### src/rtl/fetch_mem_arbiter.sv
// -----------------------------------------------------------------------------
// fetch_mem_arbiter
//
// Purpose:
//   Shares one multi-cycle, single-port memory between the instruction-fetch
//   requester (read-only) and the data-memory requester (read/write). The data
//   side wins arbitration, except when it has already taken MAX_D_STREAK grants
//   in a row while fetch was waiting. Generates per-requester done/stall so the
//   PC and the pipeline freeze while their access is outstanding.
//
// Ports:
//   clk, rst            clock (rising edge) / asynchronous active-low reset
//   i_req/i_addr        fetch request and PC; request held until i_done/i_flush
//   i_flush             abandon the outstanding fetch (branch taken)
//   i_rdata/i_done      fetched instruction, valid with the 1-cycle i_done
//   i_stall             fetch pending: freeze the PC
//   d_req/d_wr          data request and direction (1 = write)
//   d_addr/d_wdata      data address / store data
//   d_rdata/d_done      load data (0 for writes), valid with 1-cycle d_done
//   d_stall             data access pending: freeze the pipeline
//   err                 1-cycle pulse: unaligned address rejected
//   mem_rd/mem_wr       memory strobes, held until mem_done
//   mem_addr/mem_wdata  memory command, held until mem_done
//   mem_rdata/mem_done  memory read data and completion pulse
//   o_dbg_state         current FSM state (IDLE/BUSY_I/BUSY_D)
//
// Handshake: a requester raises x_req with its command and holds both stable
// until x_done is seen high (fetch may also withdraw with i_flush). x_done is a
// single-cycle pulse and is the only acknowledgement; the memory side holds its
// strobe and command stable until mem_done, which is likewise a 1-cycle pulse.
// -----------------------------------------------------------------------------
module fetch_mem_arbiter #(
  parameter int unsigned MAX_D_STREAK = 4
) (
  input  logic        clk,
  input  logic        rst,
  input  logic        i_req,
  input  logic [15:0] i_addr,
  input  logic        i_flush,
  output logic [15:0] i_rdata,
  output logic        i_done,
  output logic        i_stall,
  input  logic        d_req,
  input  logic        d_wr,
  input  logic [15:0] d_addr,
  input  logic [15:0] d_wdata,
  output logic [15:0] d_rdata,
  output logic        d_done,
  output logic        d_stall,
  output logic        err,
  output logic        mem_rd,
  output logic        mem_wr,
  output logic [15:0] mem_addr,
  output logic [15:0] mem_wdata,
  input  logic [15:0] mem_rdata,
  input  logic        mem_done,
  output logic [1:0]  o_dbg_state
);

  typedef enum logic [1:0] {
    S_IDLE   = 2'd0,
    S_BUSY_I = 2'd1,
    S_BUSY_D = 2'd2
  } state_t;

  localparam logic [3:0] LP_MAX = 4'(MAX_D_STREAK);

  state_t      r_state;
  logic [3:0]  r_streak;
  logic        r_mem_rd;
  logic        r_mem_wr;
  logic [15:0] r_mem_addr;
  logic [15:0] r_mem_wdata;
  logic [15:0] r_i_rdata;
  logic [15:0] r_d_rdata;
  logic        r_err;
  logic        r_i_udone;
  logic        r_d_udone;
  logic        r_flush;

  logic        w_idle;
  logic        w_d_win;
  logic        w_i_win;
  logic        w_i_fin;
  logic        w_d_fin;
  logic        w_i_done;
  logic        w_d_done;
  logic [3:0]  w_streak_inc;

  // While an unaligned-reject pulse is out, the rejected requester still holds
  // its request for that one cycle, so no grant is made then.
  assign w_idle  = (r_state == S_IDLE) && !r_err;
  assign w_d_win = w_idle && d_req && (!i_req || (r_streak < LP_MAX));
  assign w_i_win = w_idle && !w_d_win && i_req && !i_flush;

  // A flush seen during the access, or in its completion cycle, swallows done.
  assign w_i_fin = (r_state == S_BUSY_I) && mem_done && !r_flush && !i_flush;
  assign w_d_fin = (r_state == S_BUSY_D) && mem_done;

  assign w_streak_inc = (r_streak < LP_MAX) ? (r_streak + 4'd1) : r_streak;

  assign w_i_done = w_i_fin || r_i_udone;
  assign w_d_done = w_d_fin || r_d_udone;

  assign i_done      = w_i_done;
  assign d_done      = w_d_done;
  assign i_stall     = i_req && !w_i_done;
  assign d_stall     = d_req && !w_d_done;
  assign err         = r_err;
  assign i_rdata     = w_i_fin ? mem_rdata : r_i_rdata;
  assign d_rdata     = w_d_fin ? (r_mem_wr ? 16'h0 : mem_rdata) : r_d_rdata;
  assign mem_rd      = r_mem_rd;
  assign mem_wr      = r_mem_wr;
  assign mem_addr    = r_mem_addr;
  assign mem_wdata   = r_mem_wdata;
  assign o_dbg_state = r_state;

  always_ff @(posedge clk or negedge rst) begin
    if (!rst) begin
      r_state     <= S_IDLE;
      r_streak    <= 4'd0;
      r_mem_rd    <= 1'b0;
      r_mem_wr    <= 1'b0;
      r_mem_addr  <= 16'h0;
      r_mem_wdata <= 16'h0;
      r_i_rdata   <= 16'h0;
      r_d_rdata   <= 16'h0;
      r_err       <= 1'b0;
      r_i_udone   <= 1'b0;
      r_d_udone   <= 1'b0;
      r_flush     <= 1'b0;
    end else begin
      r_err     <= 1'b0;
      r_i_udone <= 1'b0;
      r_d_udone <= 1'b0;
      case (r_state)
        S_IDLE: begin
          if (w_d_win) begin
            // Streak only counts grants taken while fetch is actually waiting.
            r_streak <= i_req ? w_streak_inc : 4'd0;
            if (d_addr[0]) begin
              r_err     <= 1'b1;
              r_d_udone <= 1'b1;
              r_d_rdata <= 16'h0;
            end else begin
              r_state     <= S_BUSY_D;
              r_mem_addr  <= d_addr;
              r_mem_wdata <= d_wdata;
              r_mem_rd    <= !d_wr;
              r_mem_wr    <= d_wr;
            end
          end else if (w_i_win) begin
            r_streak <= 4'd0;
            if (i_addr[0]) begin
              r_err     <= 1'b1;
              r_i_udone <= 1'b1;
              r_i_rdata <= 16'h0;
            end else begin
              r_state    <= S_BUSY_I;
              r_mem_addr <= i_addr;
              r_mem_rd   <= 1'b1;
              r_mem_wr   <= 1'b0;
            end
          end
        end
        S_BUSY_I: begin
          // The memory cannot abort, so a flush only marks the result as dead.
          if (i_flush) begin
            r_flush <= 1'b1;
          end
          if (mem_done) begin
            r_state  <= S_IDLE;
            r_mem_rd <= 1'b0;
            r_mem_wr <= 1'b0;
            r_flush  <= 1'b0;
            if (w_i_fin) begin
              r_i_rdata <= mem_rdata;
            end
          end
        end
        S_BUSY_D: begin
          if (mem_done) begin
            r_state   <= S_IDLE;
            r_mem_rd  <= 1'b0;
            r_mem_wr  <= 1'b0;
            r_d_rdata <= r_mem_wr ? 16'h0 : mem_rdata;
          end
        end
        default: begin
          r_state  <= S_IDLE;
          r_mem_rd <= 1'b0;
          r_mem_wr <= 1'b0;
        end
      endcase
    end
  end

endmodule
### config.mk
export PLATFORM = asap7
export DESIGN_NAME = fetch_mem_arbiter
export DESIGN_NICKNAME = d
export VERILOG_FILES = /design/src/rtl/fetch_mem_arbiter.sv
export SDC_FILE = /design/constraint.sdc
export NUM_CORES = 1
export LEC_CHECK = 0
export BUFFER_PORTS_ARGS = -buffer_cell BUFx2_ASAP7_75t_R
export CAP_MARGIN = 10
export CORE_MARGIN = 1.5
export CORE_UTILIZATION = 45
export CORNER = TC
export CTS_BUF_LIST = BUFx16f_ASAP7_75t_R
export DETAILED_ROUTE_END_ITERATION = 6
export PLACE_DENSITY = 0.73
export SLEW_MARGIN = 5
export SYNTH_ARGS = -nofsm -noshare
export SYNTH_HDL_FRONTEND = slang
export SYNTH_SLANG_ARGS = --single-unit
### constraint.sdc
# times in ps, capacitances in fF
create_clock -name clk -period 316 [get_ports clk]
set_input_delay 15.8 -clock clk [delete_from_list [all_inputs] [get_ports clk]]
set_output_delay 15.8 -clock clk [all_outputs]
set_load 1 [all_outputs]
After elaboration in Yosys (flattened, before gate mapping)
Index checks and enable logic that the tools add are counted.

word-level totals
  word-level logic and storage cells = 115
  output and inout bits = 73
  input port bits = 71
  register bits after elaboration = 76

cells by class
  eq/ne operators = 16
  reduce and logical (&&, ||, !) cells = 36
  muxes and demuxes = 48
  bitwise logic cells = 1
  magnitude comparators = 1
  add/sub/neg operators = 1

operators with widths
  operator                                                                      number
  16-bit two-way mux                                                            14
  16-bit one-hot mux with 2 select lines                                        2
  1-bit two-way mux                                                             20
  4-bit two-way mux                                                             4
  2-bit inequality test, second input constant                                  8
  1-bit logical AND                                                             12
  4-bit AND reduction                                                           3
  2-bit two-way mux                                                             5
  3-bit inequality test, second input constant                                  3
  1-bit logical NOT                                                             8
  2-bit nonzero test                                                            4
  3-bit AND reduction                                                           2
  5-bit AND reduction                                                           1
  4-bit by 1-bit adder with 4-bit output, second input constant                 1
  4-bit by 3-bit less-than comparator with 1-bit output, second input constant  1
  2-bit by 1-bit inequality test with 1-bit output, second input constant       2
  1-bit one-hot mux with 2 select lines                                         2
  2-bit one-hot mux with 2 select lines                                         1
  1-bit logical OR                                                              3
  3-bit by 2-bit inequality test with 1-bit output, second input constant       1
  2-bit by 1-bit == test with 1-bit output, second input constant               1
  2-bit == test, second input constant                                          1
  2-bit logical NOT                                                             1
  2-bit AND reduction                                                           1
  2 further kinds                                                               2

Longest topological paths before layout
Gate-level depths: netlist of the first run.

  word-level depth = 11
  mapped depth = 8
  depth with buffers taken out = 5

Least setup slack after synthesis of the first run
OpenSTA, ideal clock, no wires.

  kind = register to register
  start point = register r_state[1] (netlist: o_dbg_state[1])
  end point = register r_mem_addr[5] (netlist: mem_addr[5])
  arrival time = 256.7 ps
  period minus slack after synthesis = 275.5 ps
  data required time = 297.2 ps
  path buffers = 2
  stages on the path, launching flop included = 8
  setup slack = 40.5 ps
  library setup time = 18.8 ps
  path through = DFFASRHQNx1 AND3x1 OA211x2 BUFx6f AO32x2 BUFx6f NOR2x1 AO21x2

between the ends
  word-level cells in the longest chain between the ends = 10
  elaborated cells between the ends (all ways) = 13
  those cells by class = eq/ne (2); mux (1); reduce/logical (10)

RTL lines
  element                          RTL line  RTL
  start: declaration               68        state_t r_state;
  start signal: assignment         120       r_state <= S_IDLE;
  start signal: assignment         146       r_state <= S_BUSY_D;
  start signal: assignment         159       r_state <= S_BUSY_I;
  2-bit logical NOT *              92, 136
  1-bit logical AND                92        assign w_idle = (r_state == S_IDLE) && !r_err;
  1-bit logical AND (2 in series)  93        assign w_d_win = w_idle && d_req && (!i_req || (r_streak < LP_MAX));
  1-bit logical NOT                94        assign w_i_win = w_idle && !w_d_win && i_req && !i_flush;
  1-bit logical AND (3 in series)  94
  2-bit nonzero test (no line)     n/a
  4-bit AND reduction (no line)    n/a
  end signal: assignment           147       r_mem_addr <= d_addr;
  end signal: assignment           160       r_mem_addr <= i_addr;
  end: declaration                 72        logic [15:0] r_mem_addr;

Every way passes the cells marked *; elsewhere a longest branch is shown, timed or not.
A chain may end at the register's enable or synchronous reset.

Worst setup path in the final report of the first run
  start point = register r_state[0] (netlist: o_dbg_state[0])
  end point = output port i_rdata[15]

between the ends
  word-level cells in the longest chain between the ends = 5

RTL lines
  element                                   RTL line  RTL
  2-bit by 1-bit == test with 1-bit output  97        assign w_i_fin = (r_state == S_BUSY_I) && mem_done && !r_flush && !i_flush;
  1-bit logical AND (3 in series)           97
  16-bit two-way mux                        n/a
  end: declaration                          40        output logic [15:0] i_rdata,

Every way passes these cells.

==> flow_summary.toml, run 1 <==
[logic_synthesis]
ys_async_sr_fraction_pct = 100
synth_most_common_cell = "DFFASRHQNx1"
synthFlopType = "DFFASRHQNx1"
postSynthAreaPerCell_um2 = 0.145
yosys.area.top_type = "DFFASRHQNx1"
yosysSeqAreaShare_pct = 50.7
synth.area.top_cells = "DFFASRHQNx1 (51%), OAI21x1 (7.0%), AO21x1 (6.0%)"
syn-cell-area_um2 = 55.3
ys_top_cells_by_count = "DFFASRHQNx1 (74), INVx1 (61), AO21x1 (38)"
synth_seq_cells = 74
yosysWarnings = 1
synthCells = 380
synth_top_area_share_pct = 50.7
ys_types = 27

[power]
ir_drop_v = 0.00721
cellPowerDensity_nw_per_um2 = 15100
post-layout-total-power_mw = 1.16
p_leak_nw = 56.6

[final_layout]
final_nets = 692
drive_gt1_share_pct = 39.5
finalNonFillerCells = 706
area_delta_synth_final_pct = 38.3
diodes = 0
design_area_um2 = 76.5
fin_util_pct = 64.0

[floorplanning]
start_util_pct = 46.2
rows = 40
io_pins = 144
die_y_um = 14.1
die_width_um = 14.1
die_area_um2 = 198
coreArea_um2 = 120

[worst_hold_path]
hp-class = "primary input to flop"

[route]
wl_mm = 1.32
vias = 4472
drt-m2-wl_um = 470
drtPass1Iterations = 4
wl_m4_um = 148
routedWlPerCell_um = 1.86
first_iter_violations = 103
vias_per_cell = 6.33
dr_wl_m3_um = 614
postRouteAntennaNets = 0
drc_errors = 0
highest_layer = "M5"

[grt]
grt_pass1_wl_mm = 2.04
overflow = 0
track_usage_pct = 7.95
grt_pass1_vias = 4204
grt_max_degree = 37

[critical_path]
cpMostUsedCell = "BUFx3"
max_stage_delay_ps = 58
cp.arrival_ps = 294
crit_path_top_delay_cell = "DFFASRHQNx1"
worstSetupPathType = "flop to primary output"
startpoint_type = "flop"
required_ps = 300
crit_fanout = 8
crit_chain = "BUFx3 -> INVx3 -> AND2x4 -> AND4x2 -> BUFx12f -> NAND2x2 -> OAI21x1 -> BUFx3"
end_kind = "primary output"

[clock_tree]
clk_path_buf_depth = 2
clkTransAtPathRegs_ps = 11
cts_tree = "built"
clock-root-buffer = "BUFx16f"
htree_num_levels = 3
clock_sinks = 74
clock_latency_ps = 47
numCtsBuffers = 9

[placed_design]
placed_area_um2 = 69.8
hpwl_mm = 1.01
gp_congestion = 0.521
dp_cells = 660
io_buffers = 142

[sta]
setup_viol = 0
rsz0062_at_grt = "true"
fin_tns_setup_ps = 0
slew_headroom_pct = 57.7
tightest_slew_ps = 135
skew_ps = 3.77
fin_crit_sh_pct = 97.9
period_needed_ps = 309
fmax_ghz = 3.23
drv_slew = 0
finalHoldViolCount = 0

[flow_run]
max_cap_violations = 0

[run_status]
run_status = "complete, no violations"
## kinds of logic (layout without fill, tap and decap cells)
family / count (synthesis) / after routing / synth area share (%)
flops: 74 / 74 / 50.7
buf+inv: 86 / 259 / 9.34
other cells: 2 / 75 / 0.158
simple gates: 91 / 91 / 14.7
compound gates: 126 / 126 / 24.8
xor+xnor: 1 / 1 / 0.290
## worst max-delay path, delay by kind of cell (launching register included)
kind            cells  cell delay [ps]
buf+inv             4               88
simple gates        3               86
flops               1               58
compound gates      1                9
## power breakdown
| part | switching, mW | internal, mW | total (mW) |
|---|---|---|---|
| Sequential | 0.0569 | 0.369 | 0.426 |
| Clock | 0.119 | 0.202 | 0.321 |
| Combinational | 0.188 | 0.222 | 0.410 |
| Total | 0.364 | 0.793 | 1.16 |
## final timing paths
| check | startpoint | endpoint | slack, ps | cells after the start |
|---|---|---|---|---|
| setup / recovery | o_dbg_state[0] | i_rdata[15] | 7 | 8 |
| hold / removal | d_wdata[9] | mem_wdata[9] | 2 | 3 |
| setup reg to reg | err | mem_addr[8] | 8 | 5 |
| hold reg to reg | mem_rd | mem_rd | 59 | 1 |
| max in group asynchronous | rst | mem_wr | 271 | 3 |
| min in group asynchronous | rst | r_flush | 11 | 3 |
## stage by stage
stage	setup WS (ps)	hold slack, ps
after floorplan	40.5	-5.36
after global placement	22.2	30.9
after detailed placement	13.6	31.3
after CTS	1.61	0.601
after global routing	-2.31	0.975
final	6.65	1.64
## state kept, by name (all words and copies together), names as in the netlist
name and flops:
r_flush 1, mem_wdata 16, mem_rd 1, mem_wr 1, o_dbg_state 2, r_d_rdata 16
r_i_udone 1, r_streak 3, err 1, r_d_udone 1, r_i_rdata 16, mem_addr 15
## metal layers
metal | global-route usage, % | up-vias
M5 | 3.31 | 0
M7 | 0 | -
M2 | 17.6 | 2384
M3 | 15.2 | 323
M4 | 3.21 | 81
M1 | - | 1684
M6 | 0 | 0
## repair_timing
| item | in CTS | in global routing |
|---|---|---|
| setup buffers | 1 | 3 |
| resized for setup | 6 | 22 |
| hold endpoints to repair | 42 | 0 |
| gates cloned | 2 | 1 |
| pin swaps | 0 | 4 |
| setup endpoints to repair | 18 | 18 |
| hold buffers | 23 | 0 |
## cell usage in the layout, fill, tap and decap left out, types with 3 or more instances in the layout
cell	instances
AND2x2	16
AND3x1	25
AND4x1	3
AO21x1	38
AO21x2	11
AO22x1	17
AO32x1	18
BUFx16f	9
BUFx2	160
BUFx3	15
BUFx6f	5
DFFASRHQNx1	74
INVx1	59
INVx2	4
INVx3	5
NAND2x1	13
NAND2x2	8
NOR2x1	16
OA21x2	4
OAI21x1	33
OR3x1	5
TIEHIx1	74
## layout make-up
cell class / instances / area, µm²
well taps: 80 / 2.33
clock inverters: 7 / 0.467
clock buffers: 9 / 2.89
fillers: 664 / 43.1
flip-flops and latches: 74 / 28.1
inverters: 61 / 2.71
repair buffers: 182 / 14.2
multi-input cells: 218 / 22.5
tie cells: 75 / 3.28
(Power assumes the default switching activity.)
==> inputs of run 2 (changes only) <==
GPL_TIMING_DRIVEN = 0   (was not set)
==> flow_summary.toml, run 2 (same netlist as run 1, synthesis figures left out) <==
[run_status]
run_status = "complete, no violations"

[placed_design]
io_buffers = 142
place_ws_ps = 14.9
hpwl_mm = 1.07
gp_congestion = 0.518
dp_cells = 677
placed_area_um2 = 71.8

[final_layout]
final_nets = 718
final_cell_mix = "BUFx2 (181), DFFASRHQNx1 (74), TIEHIx1 (74)"
final_common_cell = "BUFx2"
design_area_um2 = 79.8
area_delta_synth_final_pct = 44.3
drive_gt1_share_pct = 42.9
fin_util_pct = 66.7
finalNonFillerCells = 731
diodes = 0
fill_cells = 620

[floorplanning]
io_pins = 144
rows = 40
die_width_um = 14.1
start_util_pct = 46.2
coreArea_um2 = 120
die_y_um = 14.1
die_area_um2 = 198

[route]
routedWlPerCell_um = 1.85
vias = 4551
drtPass1Iterations = 3
wl_mm = 1.35
vias_per_cell = 6.23
drc_errors = 0
first_iter_violations = 75
postRouteAntennaNets = 0

[clock_tree]
cts_tree = "built"
clkTransAtPathRegs_ps = 11
clock_latency_ps = 48
clock-root-buffer = "BUFx16f"
clk_path_buf_depth = 2
clock_sinks = 74
htree_num_levels = 3
numCtsBuffers = 9

[critical_path]
cp.arrival_ps = 338
r2r_cells = 9
crit_fanout = 10
crit_path_top_delay_cell = "DFFASRHQNx1"
crit_chain = "BUFx6f -> BUFx3 -> AND3x1 -> OA211x2 -> BUFx6f -> AO32x2 -> BUFx6f -> NOR2x1 -> AO21x2"
worstReg2RegStart = "o_dbg_state[0]"
startpoint_type = "flop"
worst-r2r-setup-slack_ps = 6
max_stage_delay_ps = 59
timing.rr.end = "mem_addr[3]"
required_ps = 344
end_kind = "flop"
cpMostUsedCell = "BUFx6f"
worstSetupPathType = "flop to flop"

[power]
switchingPower_uw = 370
combPwrFrac_pct = 36.2
p_seq_share_pct = 36.5
ir_drop_v = 0.00828
p_leak_nw = 61.9
post-layout-total-power_mw = 1.17
cellPowerDensity_nw_per_um2 = 14700
pwr-share-clk_pct = 27.4
internal_power_uw = 804
p_sw_share_pct = 31.5

[sta]
finalHoldViolCount = 0
slew_headroom_pct = 65.0
rsz0062_at_grt = "true"
setup_viol = 0
period_needed_ps = 310
skew_ps = 4.74
fmax_ghz = 3.22
fin_ws_ps = 5.88
fin_crit_sh_pct = 98.1
tightest_slew_ps = 112
drv_slew = 0

[grt]
overflow = 0
grt_pass1_wl_mm = 2.11
track_usage_pct = 8.15
grt_pass1_vias = 4314
grt_max_degree = 31

[flow_run]
max_cap_violations = 0

[worst_hold_path]
hp-class = "primary input to async pin"
==> run 2: changes by cell type in the layout (fill, tap and decap cells not counted), moves of 2 or more <==
cell	previous run	this run
BUFx2	160	181
BUFx3	15	11
BUFx4f	0	2
BUFx16f	9	11
INVx3	5	3
BUFx6f	5	8
NAND2x2	8	15
NAND2x1	13	6
==> run 2: worst max-delay path by stage <==
| stage | from | endpoint | slack, ps | cells past startpoint |
|---|---|---|---|---|
| 6_report | o_dbg_state[0] | mem_addr[3] | 6 | 9 |
| 5_1_grt | o_dbg_state[1] | mem_addr[3] | -0.8 | 9 |
| 4_1_cts | o_dbg_state[0] | i_rdata[6] | -0.2 | 9 |
| 3_5_place_dp | o_dbg_state[1] | d_rdata[9] | 15 | 6 |
| 3_3_place_gp | o_dbg_state[1] | d_rdata[9] | 18 | 6 |
| 2_1_floorplan | o_dbg_state[1] | mem_addr[5] | 41 | 7 |
==> run 2: critical path: cells and delay by family, from the launching register on <==
family,cells,cell delay (ps)
buf+inv,4,93
simple gates,2,34
flops,1,59
compound gates,3,99
==> run 2: repair_timing <==
item                                    CTS  global route
hold buffers                             29             3
endpoints found under the setup margin   32            24
hold endpoints to repair                 53             3
setup buffers                             3             3
gates cloned                              0             2
gates resized for setup                   5            26
==> run 2: metal layers <==
metal	vias to the layer above	wire length [µm]	track usage, %
M4	78	158	3.39
M7	-	0	0
M6	0	0	0
M3	333	645	16.0
M2	2405	474	17.4
M1	1735	-	-
M5	0	74	3.31
==> run 2: power by group through the flow <==
stage               Clock [mW]  Sequential (mW)  Combinational (mW)
floorplan                    0            0.426               0.259
global placement             0            0.431               0.406
detailed placement           0            0.433               0.413
CTS                      0.324            0.428               0.425
global route             0.335            0.434               0.452
finish                   0.321            0.428               0.425
==> run 2: cell type report <==
cell class	count	area, µm²	share of cell area (%)
Clock buffer	9	2.89	3.62
Timing Repair Buffer	184	14.3	17.9
Tap cell	80	2.33	2.92
Inverter	61	2.68	3.36
Sequential cell	74	28.1	35.2
Multi-Input combinational cell	218	23.1	28.9
Tie cell	75	3.28	4.11
Buffer	24	2.78	3.49
Clock inverter	6	0.423	0.530
==> run 2: metrics by stage <==
stage	hold WS, ps	setup TNS (ps)
CTS	0.00513	-0.196
finish	0.393	0
floorplan	-5.36	0
global placement	34.6	0
detailed placement	36.3	0
global route	0.0263	-0.881
==> inputs of run 3 (changes only) <==
PLACE_DENSITY = 0.74   (was 0.73)
SLEW_MARGIN = 20   (was 5)
==> flow_summary.toml, run 3 (same netlist as run 1, synthesis figures left out) <==
[route]
postRouteAntennaNets = 0
wl_mm = 1.32
vias = 4502
wl_m4_um = 164
drtPass1Iterations = 4
first_iter_violations = 78
drt-m2-wl_um = 469
routedWlPerCell_um = 1.83
drc_errors = 0
dr_wl_m3_um = 615
vias_per_cell = 6.21

[sta]
period_needed_ps = 310
fin_crit_sh_pct = 98.1
tightest_slew_ps = 70.4
setup_viol = 0
finalHoldViolCount = 0
skew_ps = 5.09
rsz0062_at_grt = "true"
fmax_ghz = 3.22
drv_slew = 0
fin_tns_setup_ps = 0
holdWs_ps = 1.06
slew_headroom_pct = 78.0

[power]
p_leak_nw = 61.1
switchingPower_uw = 362
internal_power_uw = 801
p_sw_share_pct = 31.1
ir_drop_v = 0.00729
pwr-share-clk_pct = 27.0
cellPowerDensity_nw_per_um2 = 14700
p_seq_share_pct = 36.8
combPwrFrac_pct = 36.2

[final_layout]
final_common_cell = "BUFx2"
area_delta_synth_final_pct = 43.1
design_area_um2 = 79.1
final_nets = 712
final_cell_mix = "BUFx2 (172), DFFASRHQNx1 (74), TIEHIx1 (74)"
drive_gt1_share_pct = 41.9
finalNonFillerCells = 725
fin_util_pct = 66.2
diodes = 0

[clock_tree]
clk_path_buf_depth = 2
htree_num_levels = 3
numCtsBuffers = 9
cts_tree = "built"
clock_sinks = 74
clock_latency_ps = 48
clock-root-buffer = "BUFx16f"
clkTransAtPathRegs_ps = 10

[placed_design]
gp_congestion = 0.517
dp_cells = 677
hpwl_mm = 1.06
io_buffers = 142
placed_area_um2 = 71.8

[grt]
grt_pass1_vias = 4313
overflow = 0
grt_pass1_wl_mm = 2.12
track_usage_pct = 8.24
grt_max_degree = 37

[critical_path]
startpoint_type = "flop"
required_ps = 300
worstSetupPathType = "flop to primary output"
max_stage_delay_ps = 59
crit_path_top_delay_cell = "DFFASRHQNx1"
end_kind = "primary output"
cpMostUsedCell = "BUFx6f"
crit_fanout = 7
crit_chain = "BUFx6f -> INVx3 -> AND2x4 -> AND4x1 -> BUFx6f -> BUFx12f -> BUFx6f -> OAI21x1 -> BUFx2"
cp.arrival_ps = 294

[floorplanning]
die_width_um = 14.1
coreArea_um2 = 120
rows = 40
io_pins = 144
die_area_um2 = 198
start_util_pct = 46.2
die_y_um = 14.1

[run_status]
run_status = "complete, no violations"

[worst_hold_path]
hp-class = "primary input to flop"

[flow_run]
max_cap_violations = 0
## run 3: cell count changes in the layout (fill, tap and decap cells not counted), moves of 2 or more
cell / previous run / this run
BUFx4f: 2 / 0
BUFx6f: 8 / 10
BUFx2: 181 / 172
BUFx3: 11 / 16
## run 3: cell type report
cell class	count	area (µm²)
fill	675	40.4
sequential	74	28.1
multi-input combinational	218	23.0
timing repair buffer	178	13.8
tie	75	3.28
clock buffer	9	2.89
buffer	24	2.74
inverter	61	2.71
tap	80	2.33
clock inverter	6	0.335
## run 3: path summary, 6_finish.rpt
kind,to,startpoint,cells past startpoint,slack [ps]
worst max-delay path,i_rdata[2],o_dbg_state[0],9,6
worst min-delay path,mem_wdata[4],d_wdata[4],3,1
worst max register to register,mem_addr[3],o_dbg_state[0],9,8
worst min register to register,mem_rd,mem_rd,1,58
max in group asynchronous,mem_addr[11],rst,4,270
min in group asynchronous,r_i_rdata[4],rst,4,15
## run 3: stage by stage
stage | worst slack (ps) | total power [mW]
4_1_cts | 0.758 | 1.17
3_5_place_dp | 17.5 | 0.846
6_report | 5.87 | 1.16
5_1_grt | -3.32 | 1.21
2_1_floorplan | 40.5 | 0.685
3_3_place_gp | 18.7 | 0.837
## run 3: per-layer routing
layer,GRT usage [%],vias up,share of wire (%)
M5,2.84,0,5.6
M3,15.7,313,46
M6,0,0,0
M7,0,-,0
M2,17.8,2391,35
M1,-,1723,-
M4,4.35,75,12
## run 3: power groups by stage
stage               Clock (mW)  Combinational (mW)  Sequential (mW)
floorplan                    0               0.259            0.426
global placement             0               0.406            0.431
detailed placement           0               0.413            0.433
CTS                      0.316               0.424            0.429
global route             0.326               0.450            0.434
finish                   0.314               0.422            0.428
## run 3: worst max-delay path: cells and delay by family (launching register included)
family	cells	cell delay (ps)
buffers and inverters	6	119
flip-flops	1	59
AND/OR/NAND/NOR	2	56
AO/OA/AOI/OAI	1	9
## run 3: repair_timing
| action | CTS | global route |
|---|---|---|
| gates resized for setup | 5 | 24 |
| setup buffers | 5 | 3 |
| endpoints found under the hold margin | 98 | 1 |
| gates cloned | 0 | 1 |
| endpoints found under the setup margin | 30 | 36 |
| hold buffers | 24 | 1 |
| pin swaps | 0 | 3 |
